## src/rtl/core_reset_sequencer_if.sv

```systemverilog
// Address-channel handshake and response-snoop bundle around the core
// reset sequencer.
//   s_*  : pardcore-side address handshake (valid in, ready out of the sequencer)
//   m_*  : memory-side address handshake (valid out of the sequencer, ready in)
//   b*/r*: write/read response handshakes, observed only, never modified
// The slave modport is the sequencer's view; master is the surrounding fabric's.
interface core_reset_sequencer_if;
   logic s_awvalid;
   logic s_awready;
   logic s_arvalid;
   logic s_arready;
   logic m_awvalid;
   logic m_awready;
   logic m_arvalid;
   logic m_arready;
   logic bvalid;
   logic bready;
   logic rvalid;
   logic rready;
   logic rlast;

   modport slave (
      input  s_awvalid, s_arvalid, m_awready, m_arready,
      input  bvalid, bready, rvalid, rready, rlast,
      output s_awready, s_arready, m_awvalid, m_arvalid
   );

   modport master (
      output s_awvalid, s_arvalid, m_awready, m_arready,
      output bvalid, bready, rvalid, rready, rlast,
      input  s_awready, s_arready, m_awvalid, m_arvalid
   );
endinterface

```

## src/rtl/core_reset_sequencer.sv

```systemverilog
// Core reset sequencer between the PS reset/config outputs and pardcore.
// Turns raw per-core reset requests into a safe sequence: gate new address
// beats, drain outstanding transactions, hold the requested cores in reset,
// then release them one at a time. nohype settings are only sampled on HOLD
// entry, so a running core never sees them change.
// Ports:
//   uncoreclk     clock
//   uncorerstn    synchronous active-low reset
//   req_rstn      per-core reset request (active-low, uncoreclk domain)
//   settings_in   nohype settings from the PS
//   settings_out  settings latched for pardcore
//   core_rstn     per-core reset to pardcore (active-low)
//   busy          high whenever the sequencer is not in RUN
//   bus           address handshakes (gated) and response snoop
//
// state   | meaning
// --------+---------------------------------------------------------------
// RUN     | bus passes straight through, watching req_rstn
// BLOCK   | new address beats blocked, waiting for presented ones to finish
// DRAIN   | waiting for outstanding write/read counts to reach zero
// HOLD    | masked cores held in reset for HOLD_CYCLES, settings latched
// RELEASE | masked cores released lowest-first, STAGGER cycles apart
module core_reset_sequencer #(
   parameter int NCORE       = 2,
   parameter int NSET        = 3,
   parameter int HOLD_CYCLES = 16,
   parameter int STAGGER     = 4,
   parameter int OUTST_W     = 6
) (
   input  logic                 uncoreclk,
   input  logic                 uncorerstn,
   input  logic [NCORE-1:0]     req_rstn,
   input  logic [NSET-1:0]      settings_in,
   output logic [NSET-1:0]      settings_out,
   output logic [NCORE-1:0]     core_rstn,
   output logic                 busy,
   core_reset_sequencer_if.slave bus
);

   localparam int HCNT_W = $clog2(HOLD_CYCLES + 1);
   localparam int SCNT_W = $clog2(STAGGER + 1);
   localparam logic [HCNT_W-1:0] HOLD_LAST = HCNT_W'(HOLD_CYCLES - 1);
   localparam logic [SCNT_W-1:0] STAG_LAST = SCNT_W'(STAGGER - 1);

   typedef enum logic [2:0] {
      ST_RUN     = 3'd0,
      ST_BLOCK   = 3'd1,
      ST_DRAIN   = 3'd2,
      ST_HOLD    = 3'd3,
      ST_RELEASE = 3'd4
   } state_t;

   state_t               state, state_nxt;
   logic [HCNT_W-1:0]    hold_cnt, hold_cnt_nxt;
   logic [SCNT_W-1:0]    stag_cnt, stag_cnt_nxt;
   logic [NCORE-1:0]     rst_mask, rst_mask_nxt;
   logic [NCORE-1:0]     core_rstn_nxt;
   logic                 hold_first, hold_first_nxt;
   logic [NSET-1:0]      settings_nxt;

   logic                 aw_pend, ar_pend;
   logic [OUTST_W-1:0]   wr_cnt, rd_cnt;
   logic                 gate;

   logic [NCORE-1:0]     req_mask;
   logic                 req_any;
   logic [NCORE-1:0]     held;
   logic [NCORE-1:0]     rel_low;
   logic                 last_rel;

   logic                 wr_inc, wr_dec, rd_inc, rd_dec;

   assign gate     = (state != ST_RUN);
   assign req_mask = ~req_rstn;
   assign req_any  = |req_mask;

   // Cores still waiting for release; rel_low isolates the lowest of them.
   assign held     = rst_mask & ~core_rstn;
   assign rel_low  = held & (~held + NCORE'(1));
   assign last_rel = ((held & ~rel_low) == '0);

   // While gated, only an address that was already presented before the
   // gate closed may complete; anything new sees valid and ready both low.
   always_comb begin
      bus.m_awvalid = bus.s_awvalid;
      bus.s_awready = bus.m_awready;
      bus.m_arvalid = bus.s_arvalid;
      bus.s_arready = bus.m_arready;
      if (gate) begin
         bus.m_awvalid = bus.s_awvalid & aw_pend;
         bus.s_awready = bus.m_awready & aw_pend;
         bus.m_arvalid = bus.s_arvalid & ar_pend;
         bus.s_arready = bus.m_arready & ar_pend;
      end
   end

   assign wr_inc = bus.m_awvalid & bus.m_awready;
   assign wr_dec = bus.bvalid & bus.bready;
   assign rd_inc = bus.m_arvalid & bus.m_arready;
   assign rd_dec = bus.rvalid & bus.rready & bus.rlast;

   // Saturating up/down count: held at max on overflow, decrement at zero ignored.
   function automatic logic [OUTST_W-1:0] cnt_step(input logic [OUTST_W-1:0] cnt,
                                                   input logic inc, input logic dec);
      cnt_step = cnt;
      if (inc && !dec && (cnt != '1))
         cnt_step = cnt + OUTST_W'(1);
      else if (dec && !inc && (cnt != '0))
         cnt_step = cnt - OUTST_W'(1);
   endfunction

   // A pending address is one that was presented but not accepted while the
   // bus was open; it stays pending until it handshakes or valid drops.
   function automatic logic pend_step(input logic pend, input logic valid,
                                      input logic ready, input logic gated);
      if (!valid || ready)
         pend_step = 1'b0;
      else if (!gated)
         pend_step = 1'b1;
      else
         pend_step = pend;
   endfunction

   always_comb begin
      state_nxt      = state;
      hold_cnt_nxt   = hold_cnt;
      stag_cnt_nxt   = stag_cnt;
      rst_mask_nxt   = rst_mask;
      core_rstn_nxt  = core_rstn;
      hold_first_nxt = hold_first;
      settings_nxt   = settings_out;

      case (state)
         ST_RUN: begin
            if (req_any) begin
               rst_mask_nxt = req_mask;
               state_nxt    = ST_BLOCK;
            end
         end

         ST_BLOCK: begin
            if (!aw_pend && !ar_pend)
               state_nxt = ST_DRAIN;
         end

         ST_DRAIN: begin
            if ((wr_cnt == '0) && (rd_cnt == '0)) begin
               core_rstn_nxt  = ~rst_mask;
               hold_cnt_nxt   = '0;
               hold_first_nxt = 1'b1;
               state_nxt      = ST_HOLD;
            end
         end

         ST_HOLD: begin
            hold_first_nxt = 1'b0;
            if (hold_first)
               settings_nxt = settings_in;
            if (hold_cnt == HOLD_LAST) begin
               if (req_any) begin
                  rst_mask_nxt  = rst_mask | req_mask;
                  core_rstn_nxt = ~(rst_mask | req_mask);
                  hold_cnt_nxt  = '0;
               end else begin
                  // First release happens on the exit edge; a single masked
                  // core therefore goes straight back to RUN.
                  core_rstn_nxt = core_rstn | rel_low;
                  stag_cnt_nxt  = STAG_LAST;
                  state_nxt     = last_rel ? ST_RUN : ST_RELEASE;
               end
            end else begin
               hold_cnt_nxt = hold_cnt + HCNT_W'(1);
            end
         end

         ST_RELEASE: begin
            if (req_any) begin
               // Already-released masked cores are idle behind the gate, so
               // pulling them back into reset is safe.
               rst_mask_nxt   = rst_mask | req_mask;
               core_rstn_nxt  = ~(rst_mask | req_mask);
               hold_cnt_nxt   = '0;
               hold_first_nxt = 1'b1;
               state_nxt      = ST_HOLD;
            end else if (stag_cnt == '0) begin
               core_rstn_nxt = core_rstn | rel_low;
               stag_cnt_nxt  = STAG_LAST;
               if (last_rel)
                  state_nxt = ST_RUN;
            end else begin
               stag_cnt_nxt = stag_cnt - SCNT_W'(1);
            end
         end

         default: begin
            state_nxt = ST_HOLD;
         end
      endcase
   end

   always_ff @(posedge uncoreclk) begin
      if (!uncorerstn) begin
         state        <= ST_HOLD;
         hold_cnt     <= '0;
         stag_cnt     <= '0;
         rst_mask     <= '1;
         core_rstn    <= '0;
         hold_first   <= 1'b1;
         settings_out <= '0;
         busy         <= 1'b1;
         aw_pend      <= 1'b0;
         ar_pend      <= 1'b0;
         wr_cnt       <= '0;
         rd_cnt       <= '0;
      end else begin
         state        <= state_nxt;
         hold_cnt     <= hold_cnt_nxt;
         stag_cnt     <= stag_cnt_nxt;
         rst_mask     <= rst_mask_nxt;
         core_rstn    <= core_rstn_nxt;
         hold_first   <= hold_first_nxt;
         settings_out <= settings_nxt;
         busy         <= (state_nxt != ST_RUN);
         aw_pend      <= pend_step(aw_pend, bus.s_awvalid, bus.s_awready, gate);
         ar_pend      <= pend_step(ar_pend, bus.s_arvalid, bus.s_arready, gate);
         wr_cnt       <= cnt_step(wr_cnt, wr_inc, wr_dec);
         rd_cnt       <= cnt_step(rd_cnt, rd_inc, rd_dec);
      end
   end

endmodule
```

## src/flat_wrapper.sv

```systemverilog
// flat-port wrapper written by rule: the top's interface ports become plain ports
module core_reset_sequencer_flat 
#(
   parameter int NCORE       = 2,
   parameter int NSET        = 3,
   parameter int HOLD_CYCLES = 16,
   parameter int STAGGER     = 4,
   parameter int OUTST_W     = 6
)
  (uncoreclk, uncorerstn, req_rstn, settings_in, settings_out, core_rstn, busy, bus_s_awvalid, bus_s_arvalid, bus_m_awready, bus_m_arready, bus_bvalid, bus_bready, bus_rvalid, bus_rready, bus_rlast, bus_s_awready, bus_s_arready, bus_m_awvalid, bus_m_arvalid);
  core_reset_sequencer_if bus_i ();
  input  logic uncoreclk;
  input  logic uncorerstn;
  input  logic [NCORE-1:0] req_rstn;
  input  logic [NSET-1:0] settings_in;
  output logic [NSET-1:0] settings_out;
  output logic [NCORE-1:0] core_rstn;
  output logic busy;
  input wire logic [$bits(bus_i.s_awvalid)-1:0] bus_s_awvalid;
  input wire logic [$bits(bus_i.s_arvalid)-1:0] bus_s_arvalid;
  input wire logic [$bits(bus_i.m_awready)-1:0] bus_m_awready;
  input wire logic [$bits(bus_i.m_arready)-1:0] bus_m_arready;
  input wire logic [$bits(bus_i.bvalid)-1:0] bus_bvalid;
  input wire logic [$bits(bus_i.bready)-1:0] bus_bready;
  input wire logic [$bits(bus_i.rvalid)-1:0] bus_rvalid;
  input wire logic [$bits(bus_i.rready)-1:0] bus_rready;
  input wire logic [$bits(bus_i.rlast)-1:0] bus_rlast;
  output wire logic [$bits(bus_i.s_awready)-1:0] bus_s_awready;
  output wire logic [$bits(bus_i.s_arready)-1:0] bus_s_arready;
  output wire logic [$bits(bus_i.m_awvalid)-1:0] bus_m_awvalid;
  output wire logic [$bits(bus_i.m_arvalid)-1:0] bus_m_arvalid;
  assign bus_i.s_awvalid = bus_s_awvalid;
  assign bus_i.s_arvalid = bus_s_arvalid;
  assign bus_i.m_awready = bus_m_awready;
  assign bus_i.m_arready = bus_m_arready;
  assign bus_i.bvalid = bus_bvalid;
  assign bus_i.bready = bus_bready;
  assign bus_i.rvalid = bus_rvalid;
  assign bus_i.rready = bus_rready;
  assign bus_i.rlast = bus_rlast;
  assign bus_s_awready = bus_i.s_awready;
  assign bus_s_arready = bus_i.s_arready;
  assign bus_m_awvalid = bus_i.m_awvalid;
  assign bus_m_arvalid = bus_i.m_arvalid;
  core_reset_sequencer #(.NCORE(NCORE), .NSET(NSET), .HOLD_CYCLES(HOLD_CYCLES), .STAGGER(STAGGER), .OUTST_W(OUTST_W)) u_core (.uncoreclk(uncoreclk), .uncorerstn(uncorerstn), .req_rstn(req_rstn), .settings_in(settings_in), .settings_out(settings_out), .core_rstn(core_rstn), .busy(busy), .bus(bus_i));
endmodule
```

## config.mk

```make
export PLATFORM = ihp-sg13g2
export DESIGN_NAME = core_reset_sequencer_flat
export DESIGN_NICKNAME = d
export VERILOG_FILES = /design/src/rtl/core_reset_sequencer_if.sv /design/src/rtl/core_reset_sequencer.sv /design/src/flat_wrapper.sv
export SDC_FILE = /design/constraint.sdc
export NUM_CORES = 1
export LEC_CHECK = 0
export BUFFER_PORTS_ARGS = -buffer_cell sg13g2_buf_4
export CORE_UTILIZATION = 25
export CTS_BUF_LIST = sg13g2_buf_4
export DETAILED_ROUTE_END_ITERATION = 8
export PLACE_DENSITY = 0.44
export SLEW_MARGIN = 30
export SYNTH_ARGS = -nofsm -noshare
export SYNTH_HDL_FRONTEND = slang
export SYNTH_SLANG_ARGS = --single-unit
```

## constraint.sdc

```tcl
create_clock -name uncoreclk -period 3.01 [get_ports uncoreclk]
set_input_delay 0 -clock uncoreclk [delete_from_list [all_inputs] [get_ports uncoreclk]]
set_output_delay 0 -clock uncoreclk [all_outputs]
set_load 0.01 [all_outputs]
```

==> results of run 1 <==
==> per-stage QoR <==
stage               worst slack, ns  cell area, um^2  hold slack, ns  cells  power, mW
finish                         1.54             4740          0.0316    343       1.16
global placement               1.58             4470           0.147    321      0.927
detailed placement             1.55             4470           0.145    321      0.925
CTS                            1.54             4740          0.0170    343       1.17
global route                   1.36             4740          0.0128    343       1.22
floorplan                      1.83             4150          0.0614    298      0.861
==> flip-flops by register name (all words and copies together) (netlist names) <==
signal and flops:
u_core.aw_pend 1, u_core.stag_cnt 3, u_core.core_rstn 2, u_core.rst_mask 2
u_core.ar_pend 1, u_core.settings_out 3, u_core.wr_cnt 6, u_core.busy 1
u_core.rd_cnt 6, u_core.state 3, u_core.hold_cnt 5, u_core.hold_first 1
==> per-layer routing <==
layer	GRT usage, %	share of wire (%)	vias to the layer above
Metal1	-	-	1083
Metal2	9.95	55	831
Metal3	6.88	44	14
Metal4	0	0.87	0
Metal5	0	0	-
==> kinds of logic after synthesis <==
group / Yosys count / share of synthesized area [%]
buf+inv: 27 / 5.10
flops: 34 / 42.6
simple gates: 131 / 30.8
mux: 10 / 4.73
compound gates: 60 / 15.8
xor+xnor: 2 / 0.742
other cells: 1 / 0.186
==> cells in the mapped netlist <==
cell type | count | area share [%]
a21o_1 | 4 | 1.3
nor4_1 | 3 | 0.83
a221oi_1 | 7 | 2.6
a22oi_1 | 9 | 2.5
or2_2 | 1 | 0.28
buf_1 | 5 | 0.93
buf_4 | 2 | 0.74
buf_2 | 2 | 0.46
nor2_1 | 33 | 6.1
nand3b_1 | 8 | 2.6
and2_1 | 16 | 3.7
nor2b_1 | 6 | 1.4
a21oi_1 | 19 | 4.4
xor2_1 | 2 | 0.74
or3_1 | 2 | 0.65
buf_8 | 1 | 0.60
tiehi | 1 | 0.19
mux2_1 | 8 | 3.7
and4_1 | 3 | 1.1
nand3_1 | 15 | 3.5
or3_2 | 2 | 0.74
nand2b_1 | 8 | 1.9
and3_1 | 1 | 0.32
nor4_2 | 2 | 1.1
dfrbpq_1 | 34 | 43
inv_1 | 17 | 2.4
nand4_1 | 5 | 1.4
nand2_1 | 17 | 3.2
o21ai_1 | 20 | 4.6
mux2_2 | 2 | 1.0
nor3_1 | 9 | 2.1
a21oi_2 | 1 | 0.37
==> what timing repair did <==
action | 4_1_cts | 5_1_grt
setup buffers | 0 | 0
hold buffers | 7 | 0
endpoints found under the hold margin | 5 | 0
==> worst reg2reg max path: stages, from the launching register on <==
cell	delay, ns
dfrbpq_1	0.22
buf_1	0.12
nand3b_1	0.30
nor3_1	0.31
a221oi_1	0.16
nand3b_1	0.15
a21o_1	0.12
==> area by class of cell <==
class	instances	area (um^2)
fill	1054	10400
multi-input combinational	203	2040
sequential	34	1670
timing repair buffer	40	535
tie	34	247
clock buffer	9	131
inverter	17	92.5
clock inverter	6	32.7
==> worst max-delay path by stage <==
stage                                from                   to  slack, ns  cells past startpoint
after floorplan           u_core.state[0]     u_core.wr_cnt[3]       1.83                      7
after global placement    u_core.state[0]     u_core.wr_cnt[3]       1.58                      7
after detailed placement  u_core.state[2]  u_core.core_rstn[0]       1.55                      6
after CTS                 u_core.state[0]  u_core.core_rstn[0]       1.54                      6
after global routing      u_core.state[0]  u_core.core_rstn[1]       1.36                      6
final                     u_core.state[2]  u_core.core_rstn[1]       1.54                      6
==> report_power, final <==
group / internal (mW) / switching (mW) / total [mW]
Sequential: 0.659 / 0.0304 / 0.689
Clock: 0.116 / 0.119 / 0.235
Combinational: 0.116 / 0.116 / 0.232
==> key figures, run 1 <==
Clock network
  – Skew-Pair Late Insertion Delay: around 0.23 ns
  – CTS tree: done
  – Clock Sinks: 34
  – CTS max path bufs: 2
  – Clock transition at the registers of the reported paths: around 0.05 ns
  – CTS buffer count: 9
  – H-tree Lvls: 3
  – Root Buffer: buf_4
  – Post-CTS sizing: 0

Critical path
  – Slowest cell on crit path: nor3_1
  – Reg2Reg Setup Slack: 1.54 ns
  – CP required: 3.14 ns
  – Worst stage delay on the critical path: approximately 0.31 ns
  – Buf/Inv on CP: 1
  – Crit path max-delay family: simple AND/OR/NAND/NOR gates
  – Cells on worst reg2reg path: 6
  – Kind of critical path: flop to flop
  – Crit Reg-Reg Endpoint: u_core.core_rstn[1]
  – Worst path cell trace: buf_1 > nand3b_1 > nor3_1 > a221oi_1 > nand3b_1 > a21o_1
  – CP endpoint kind: flop
  – Critical R2R Launch: u_core.state[2]
  – Nature of the critical path startpoint: flop
  – Critical path's most frequent cell: nand3b_1
  – Crit path DAT: 1.60 ns
  – Worst-path fanout max: 8

Min path
  – Worst min path class: input pin to flop
  – Worst hold path depth: 3
  – Worst hold endpoint: u_core.settings_out[2]
  – Hold path startpoint: settings_in[2]

Place
  – Port bufs: 25
  – Dpl hpwl: 5440 um
  – Placer Congestion: 0.497

STA
  – Hold violation count in the final report: 0
  – Final Max Tran Viols: 0
  – Max-fanout violation count: 0
  – RSZ-0062 raised after global routing: false
  – Post-layout min period: 1.47 ns
  – Worst-Margin Slew: 0.406 ns
  – Rel. slew slack: 83.8%
  – Worst Skew: 0.0103 ns
  – Final setup violation count: 0
  – Peak Freq: 679 MHz
  – Final TNS setup: 0 ns
  – Fin crit share: 48.9%

Floorplan
  – TAP cells: 0
  – Die W: 160 um
  – Die footprint: approximately 26,000 um^2
  – Die Height: about 160 um
  – Core Area: 15,100 um^2
  – Initial core utilization: 25.9%
  – IO Count: 26
  – FP Rows: 32

Synth
  – Synth Instances: 265
  – Synth Register Bits: 34
  – Yosys warning count: 1
  – Post-synthesis sequential area ratio: 42.6%
  – Mean Syn Cell Area: 14.8 um^2
  – Distinct cell type count after synthesis: 32
  – Synthesized cell area: roughly 3900 um^2

Route
  – WL Metal4: between 60 and 70 um
  – Antenna viol nets, final: 0
  – Metal3 routed WL: 3170 um
  – Vias post-DR: 1,928
  – Wire length on Metal2: 3980 um
  – DRC: 0
  – DRT iter0 DRCs: between 100 and 150
  – DR pass1 iterations: 4
  – Vias/cell: 5.62
  – Drt total wl: 7210 um
  – Routed length per instance: roughly 21 um

Cells and area
  – Nets@finish: 355
  – Most frequent cells in the layout: buf_4 (34), dfrbpq_1 (34), tiehi (34)
  – Ant diodes: 0
  – Share of cells above drive strength 1: roughly an eighth
  – P&R area growth vs syn: 21.2%
  – Post-layout util: about a third

Run
  – Max cap viols: 0

Global routing
  – Overall global routing resource usage: 4.12%
  – First-pass GRT wire length: 12,100 um
  – Vias in the first global route: 2,083
  – Largest net degree at the start of global routing: 9
  – Initial antenna violation count: 0
  – Gr ovfl total: 0

Outcome
  – Status: finished clean

Power
  – Peak supply drop: 1.94 mV
  – Leakage: 658 nW
  – Pwr Density: between 200 and 250 nW/um^2
Power figures use the tool's default switching activity.
==> run 2, diff against run 1 <==
clock period = 1.4 ns   (was 3.01 ns; I/O delays follow)
==> key figures, run 2 (synthesis results as in run 1) <==
Floorplan
  – Die footprint: 25,600 um^2
  – FP Rows: 32
  – Initial core utilization: 25.9%
  – TAP cells: 0
  – IO Count: 26
  – Die Height: 160 um
  – Die W: around 160 um
  – Core Area: between 15,000 and 20,000 um^2

Power
  – Clk pwr share: about 20%
  – Peak supply drop: 3.41 mV
  – Logic pwr share: 21.1%
  – Final Total Pwr: 2.52 mW
  – Int Power: 1.93 mW
  – Pwr Density: 519 nW/um^2
  – Switch share: approximately 23%
  – Leakage: about 660 nW
  – Sw Pwr: ~580 uW
  – Share of power burned in registers: 58.8%

Critical path
  – Kind of critical path: flop to flop
  – CP endpoint kind: flop
  – Worst-path fanout max: 8
  – Crit Reg-Reg Endpoint: u_core.core_rstn[0]
  – CP required: between 1.5 and 2 ns
  – Reg2Reg Setup Slack: 0.1 ns
  – Nature of the critical path startpoint: flop
  – Cells on worst reg2reg path: 5
  – Critical R2R Launch: u_core.rd_cnt[1]
  – Crit path DAT: 1.41 ns

Cells and area
  – Share of cells above drive strength 1: 11.8%
  – Final instance area: 4850 um^2
  – Largest registers: u_core.rd_cnt x6, u_core.wr_cnt x6, u_core.hold_cnt x5
  – Nets@finish: 368
  – Post-layout util: between 30% and 40%
  – Most frequent cells in the layout: buf_4 (34), dfrbpq_1 (34), tiehi (34)
  – P&R area growth vs syn: 23.9%
  – Ant diodes: 0

Route
  – Routed length per instance: 21.0 um
  – Wire length on Metal2: 4040 um
  – Antenna viol nets, final: 0
  – DRT iter0 DRCs: 99
  – DRC: 0
  – WL Metal4: 72 um
  – Top layer in use: Metal4
  – Drt total wl: 7460 um
  – Vias/cell: 5.60
  – DR pass1 iterations: 4
  – Metal3 routed WL: 3350 um
  – Vias post-DR: 1,993

STA
  – Final setup violation count: 0
  – Worst-Margin Slew: approximately 0.27 ns
  – Worst Skew: 0.00631 ns
  – Max-fanout violation count: 0
  – Rel. slew slack: between 80% and 90%
  – Post-layout min period: 1.30 ns
  – Fin crit share: about 93%
  – Final TNS setup: 0 ns
  – Hold violation count in the final report: 0
  – Peak Freq: 767 MHz
  – Final Max Tran Viols: 0
  – RSZ-0062 raised after global routing: false
  – Final worst setup slack: around 0.096 ns

Place
  – Port bufs: 25
  – Area post-placement: about 4600 um^2
  – Dpl ws: between 0.1 and 0.15 ns
  – Placer Congestion: 0.500
  – Dpl hpwl: 5790 um

Global routing
  – First-pass GRT wire length: approximately 12,000 um
  – Overall global routing resource usage: 4.28%
  – Gr ovfl total: 0
  – Largest net degree at the start of global routing: 9
  – Initial antenna violation count: 0
  – Vias in the first global route: 2,107

Min path
  – Worst hold endpoint: u_core.settings_out[1]
  – Worst min path class: input pin to flop
  – Hold path startpoint: settings_in[1]
  – Worst hold path depth: 3

Outcome
  – Status: finished clean

Clock network
  – Post-CTS sizing: 0
  – CTS tree: done
  – Root Buffer: buf_4
  – H-tree Lvls: 3
  – CTS max path bufs: 2
  – Clock transition at the registers of the reported paths: roughly 0.040 ns
  – Clock Sinks: 34
  – Skew-Pair Late Insertion Delay: ~0.24 ns
  – CTS buffer count: 9

Run
  – Max cap viols: 0
[run 2: cell types whose count changed in the layout (fill, tap and decap cells not counted)]
cell | before | now
dlygate4sd3_1 | 7 | 8
buf_1 | 8 | 20
[run 2: per-stage QoR]
| step | hold WS [ns] | cells |
|---|---|---|
| after floorplan | 0.0614 | 298 |
| after global placement | 0.148 | 333 |
| after detailed placement | 0.146 | 333 |
| after CTS | 0.0223 | 355 |
| after global routing | 0.00661 | 356 |
| final | 0.0308 | 356 |
[run 2: critical path, cell delays in order, from the launching register on]
cell and delay, ns:
dfrbpq_1 0.24, nor4_2 0.25, and4_1 0.27, a221oi_1 0.17, or3_1 0.18, a21oi_1 0.08
[run 2: how the worst max path moves through the flow]
stage	depth (start not counted)	to	slack, ns	startpoint
detailed placement	5	u_core.core_rstn[0]	0.11	u_core.rd_cnt[1]
finish	5	u_core.core_rstn[0]	0.1	u_core.rd_cnt[1]
floorplan	7	u_core.wr_cnt[3]	0.22	u_core.state[0]
global placement	5	u_core.core_rstn[0]	0.09	u_core.rd_cnt[1]
CTS	5	u_core.core_rstn[0]	0.09	u_core.rd_cnt[1]
global route	5	u_core.core_rstn[0]	0.002	u_core.rd_cnt[1]
[run 2: cell type report]
class                           instances  area [um^2]
Fill cell                            1026        10200
Multi-Input combinational cell        203         2040
Sequential cell                        34         1670
Timing Repair Buffer                   53          639
Tie cell                               34          247
Clock buffer                            9          131
Inverter                               17         92.5
Clock inverter                          6         32.7
[run 2: power groups by stage]
stage	clock network [mW]	registers [mW]	logic [mW]
after floorplan	0	1.49	0.367
after global placement	0	1.50	0.527
after detailed placement	0	1.50	0.519
after CTS	0.528	1.48	0.534
after global routing	0.573	1.50	0.593
final	0.504	1.48	0.532
[run 2: metal layers]
layer	up-vias	global-route usage (%)
Metal1	1111	-
Metal2	859	10.4
Metal3	23	7.07
Metal4	0	0
Metal5	-	0
[run 2: timing repair]
item,4_1_cts,5_1_grt
setup buffers,0,0
hold buffers,7,1
endpoints found under the hold margin,6,1
==> run 3, diff against run 2 <==
clock period = 1.2 ns   (was 1.4 ns; I/O delays follow)
==> key figures, run 3 (synthesis results as in run 1) <==
Outcome
  – Status: finished clean

Route
  – Vias/cell: between 5 and 6
  – DRC: 0
  – Antenna viol nets, final: 0
  – DRT iter0 DRCs: 83
  – Routed length per instance: 20.0 um
  – Vias post-DR: roughly 2,100
  – DR pass1 iterations: 4
  – Drt total wl: about 7600 um

Global routing
  – Initial antenna violation count: 0
  – Gr ovfl total: 0
  – Metal3 Use GR: 7.07%
  – Grt Metal2 use: between 10% and 20%
  – GRT Metal4 Usage: 0%
  – First-pass GRT wire length: 12,600 um
  – Grt peak-use layer: Metal2
  – Vias in the first global route: 2,171
  – Largest net degree at the start of global routing: 9
  – Overall global routing resource usage: between 4 and 5%

Cells and area
  – Ant diodes: 0
  – Commonest non-fill, non-tap cell in the layout: buf_4
  – Nets@finish: 392
  – Share of cells above drive strength 1: between 15 and 20%
  – Largest registers: u_core.rd_cnt x6, u_core.wr_cnt x6, u_core.hold_cnt x5
  – Most frequent cells in the layout: buf_4 (36), tiehi (34), buf_1 (33)
  – Post-layout util: 33.6%
  – P&R area growth vs syn: 29.7%

Critical path
  – Worst-path fanout max: 5
  – Reg2Reg Setup Slack: 0.02 ns
  – Crit Reg-Reg Endpoint: u_core.rd_cnt[2]
  – Cells on worst reg2reg path: 7
  – Nature of the critical path startpoint: flop
  – Kind of critical path: flop to flop
  – CP required: 1.32 ns
  – CP endpoint kind: flop
  – Critical R2R Launch: u_core.state[0]
  – Crit path DAT: around 1.3 ns

STA
  – Worst-Margin Slew: 0.246 ns
  – Rel. slew slack: 90.2%
  – RSZ-0062 raised after global routing: true
  – Final setup violation count: 0
  – Fin crit share: 98.5%
  – Max-fanout violation count: 0
  – Hold slack final: 0.0284 ns
  – Worst Skew: around 0.0066 ns
  – Post-layout min period: 1.18 ns
  – Final Max Tran Viols: 0
  – Peak Freq: between 800 and 900 MHz
  – Hold violation count in the final report: 0

Clock network
  – Clock transition at the registers of the reported paths: 0.04 ns
  – CTS max path bufs: 2
  – Skew-Pair Late Insertion Delay: roughly 0.23 ns
  – CTS buffer count: 9
  – CTS tree: done
  – H-tree Lvls: 3
  – Clock Sinks: 34
  – Root Buffer: buf_4

Min path
  – Worst hold path depth: 3
  – Worst min path class: input pin to flop
  – Hold path startpoint: settings_in[2]
  – Worst hold endpoint: u_core.settings_out[2]

Floorplan
  – IO Count: 26
  – Die footprint: 25,600 um^2
  – Initial core utilization: 25.9%
  – Core Area: 15,100 um^2
  – FP Rows: 32
  – Die Height: 160 um
  – TAP cells: 0
  – Die W: 160 um

Place
  – Port bufs: 25
  – Dpl hpwl: between 5000 and 6000 um
  – Placer Congestion: 0.499

Power
  – Peak supply drop: 6.06 mV
  – Leakage: 643 nW
  – Pwr Density: 590 nW/um^2
  – Final Total Pwr: roughly 3.0 mW

Run
  – Max cap viols: 0
run 3: changes by cell type in the layout (fill, tap and decap cells not counted), sizes merged:
cell,before,now
buf,54,79
dlygate4sd3,8,7
run 3: final cells by class:
class	instances	area (um^2)
multi-input cells	203	2060
fillers	1032	10000
flip-flops and latches	34	1670
clock inverters	6	32.7
repair buffers	77	836
inverters	17	92.5
tie cells	34	247
clock buffers	9	131
run 3: worst max-delay path, stage by stage (launching register included):
cell	delay, ns
dfrbpq_1	0.18
or3_2	0.20
buf_1	0.09
a221oi_1	0.15
buf_2	0.13
and2_1	0.10
a22oi_1	0.08
mux2_1	0.15
run 3: power breakdown:
group | internal [mW] | switching (mW) | total (mW)
registers | 1.66 | 0.0508 | 1.71
logic | 0.354 | 0.335 | 0.689
clock network | 0.290 | 0.307 | 0.597
run 3: layer usage:
metal	wire length, um	vias to the layer above
Metal5	0	-
Metal3	3400	12
Metal1	-	1158
Metal4	63	0
Metal2	4150	904
run 3: repair_timing:
action	4_1_cts	5_1_grt
setup endpoints to repair	3	16
setup buffers	1	7
gates resized for setup	1	11
pin swaps	1	15
cloned	0	0
hold buffers	7	0
endpoints found under the hold margin	5	0
run 3: worst max-delay path by stage:
stage                         start                end  slack [ns]  cells after the start
detailed placement  u_core.state[0]  u_core.hold_first      -0.004                      6
global placement    u_core.state[0]  u_core.hold_first       -0.02                      6
global route        u_core.state[0]   u_core.rd_cnt[1]       -0.06                      7
finish              u_core.state[0]   u_core.rd_cnt[2]        0.02                      7
CTS                 u_core.state[0]   u_core.wr_cnt[2]       0.006                      6
floorplan           u_core.state[0]   u_core.wr_cnt[3]        0.02                      7
run 3: stage by stage:
| stage | cell area, um^2 | instances | setup TNS [ns] | setup slack [ns] |
|---|---|---|---|---|
| floorplan | 4150 | 298 | 0 | 0.0199 |
| global placement | 4690 | 350 | -0.0164 | -0.0164 |
| detailed placement | 4690 | 350 | -0.00387 | -0.00387 |
| CTS | 4980 | 373 | 0 | 0.00637 |
| global route | 5070 | 380 | -0.343 | -0.0638 |
| finish | 5070 | 380 | 0 | 0.0174 |
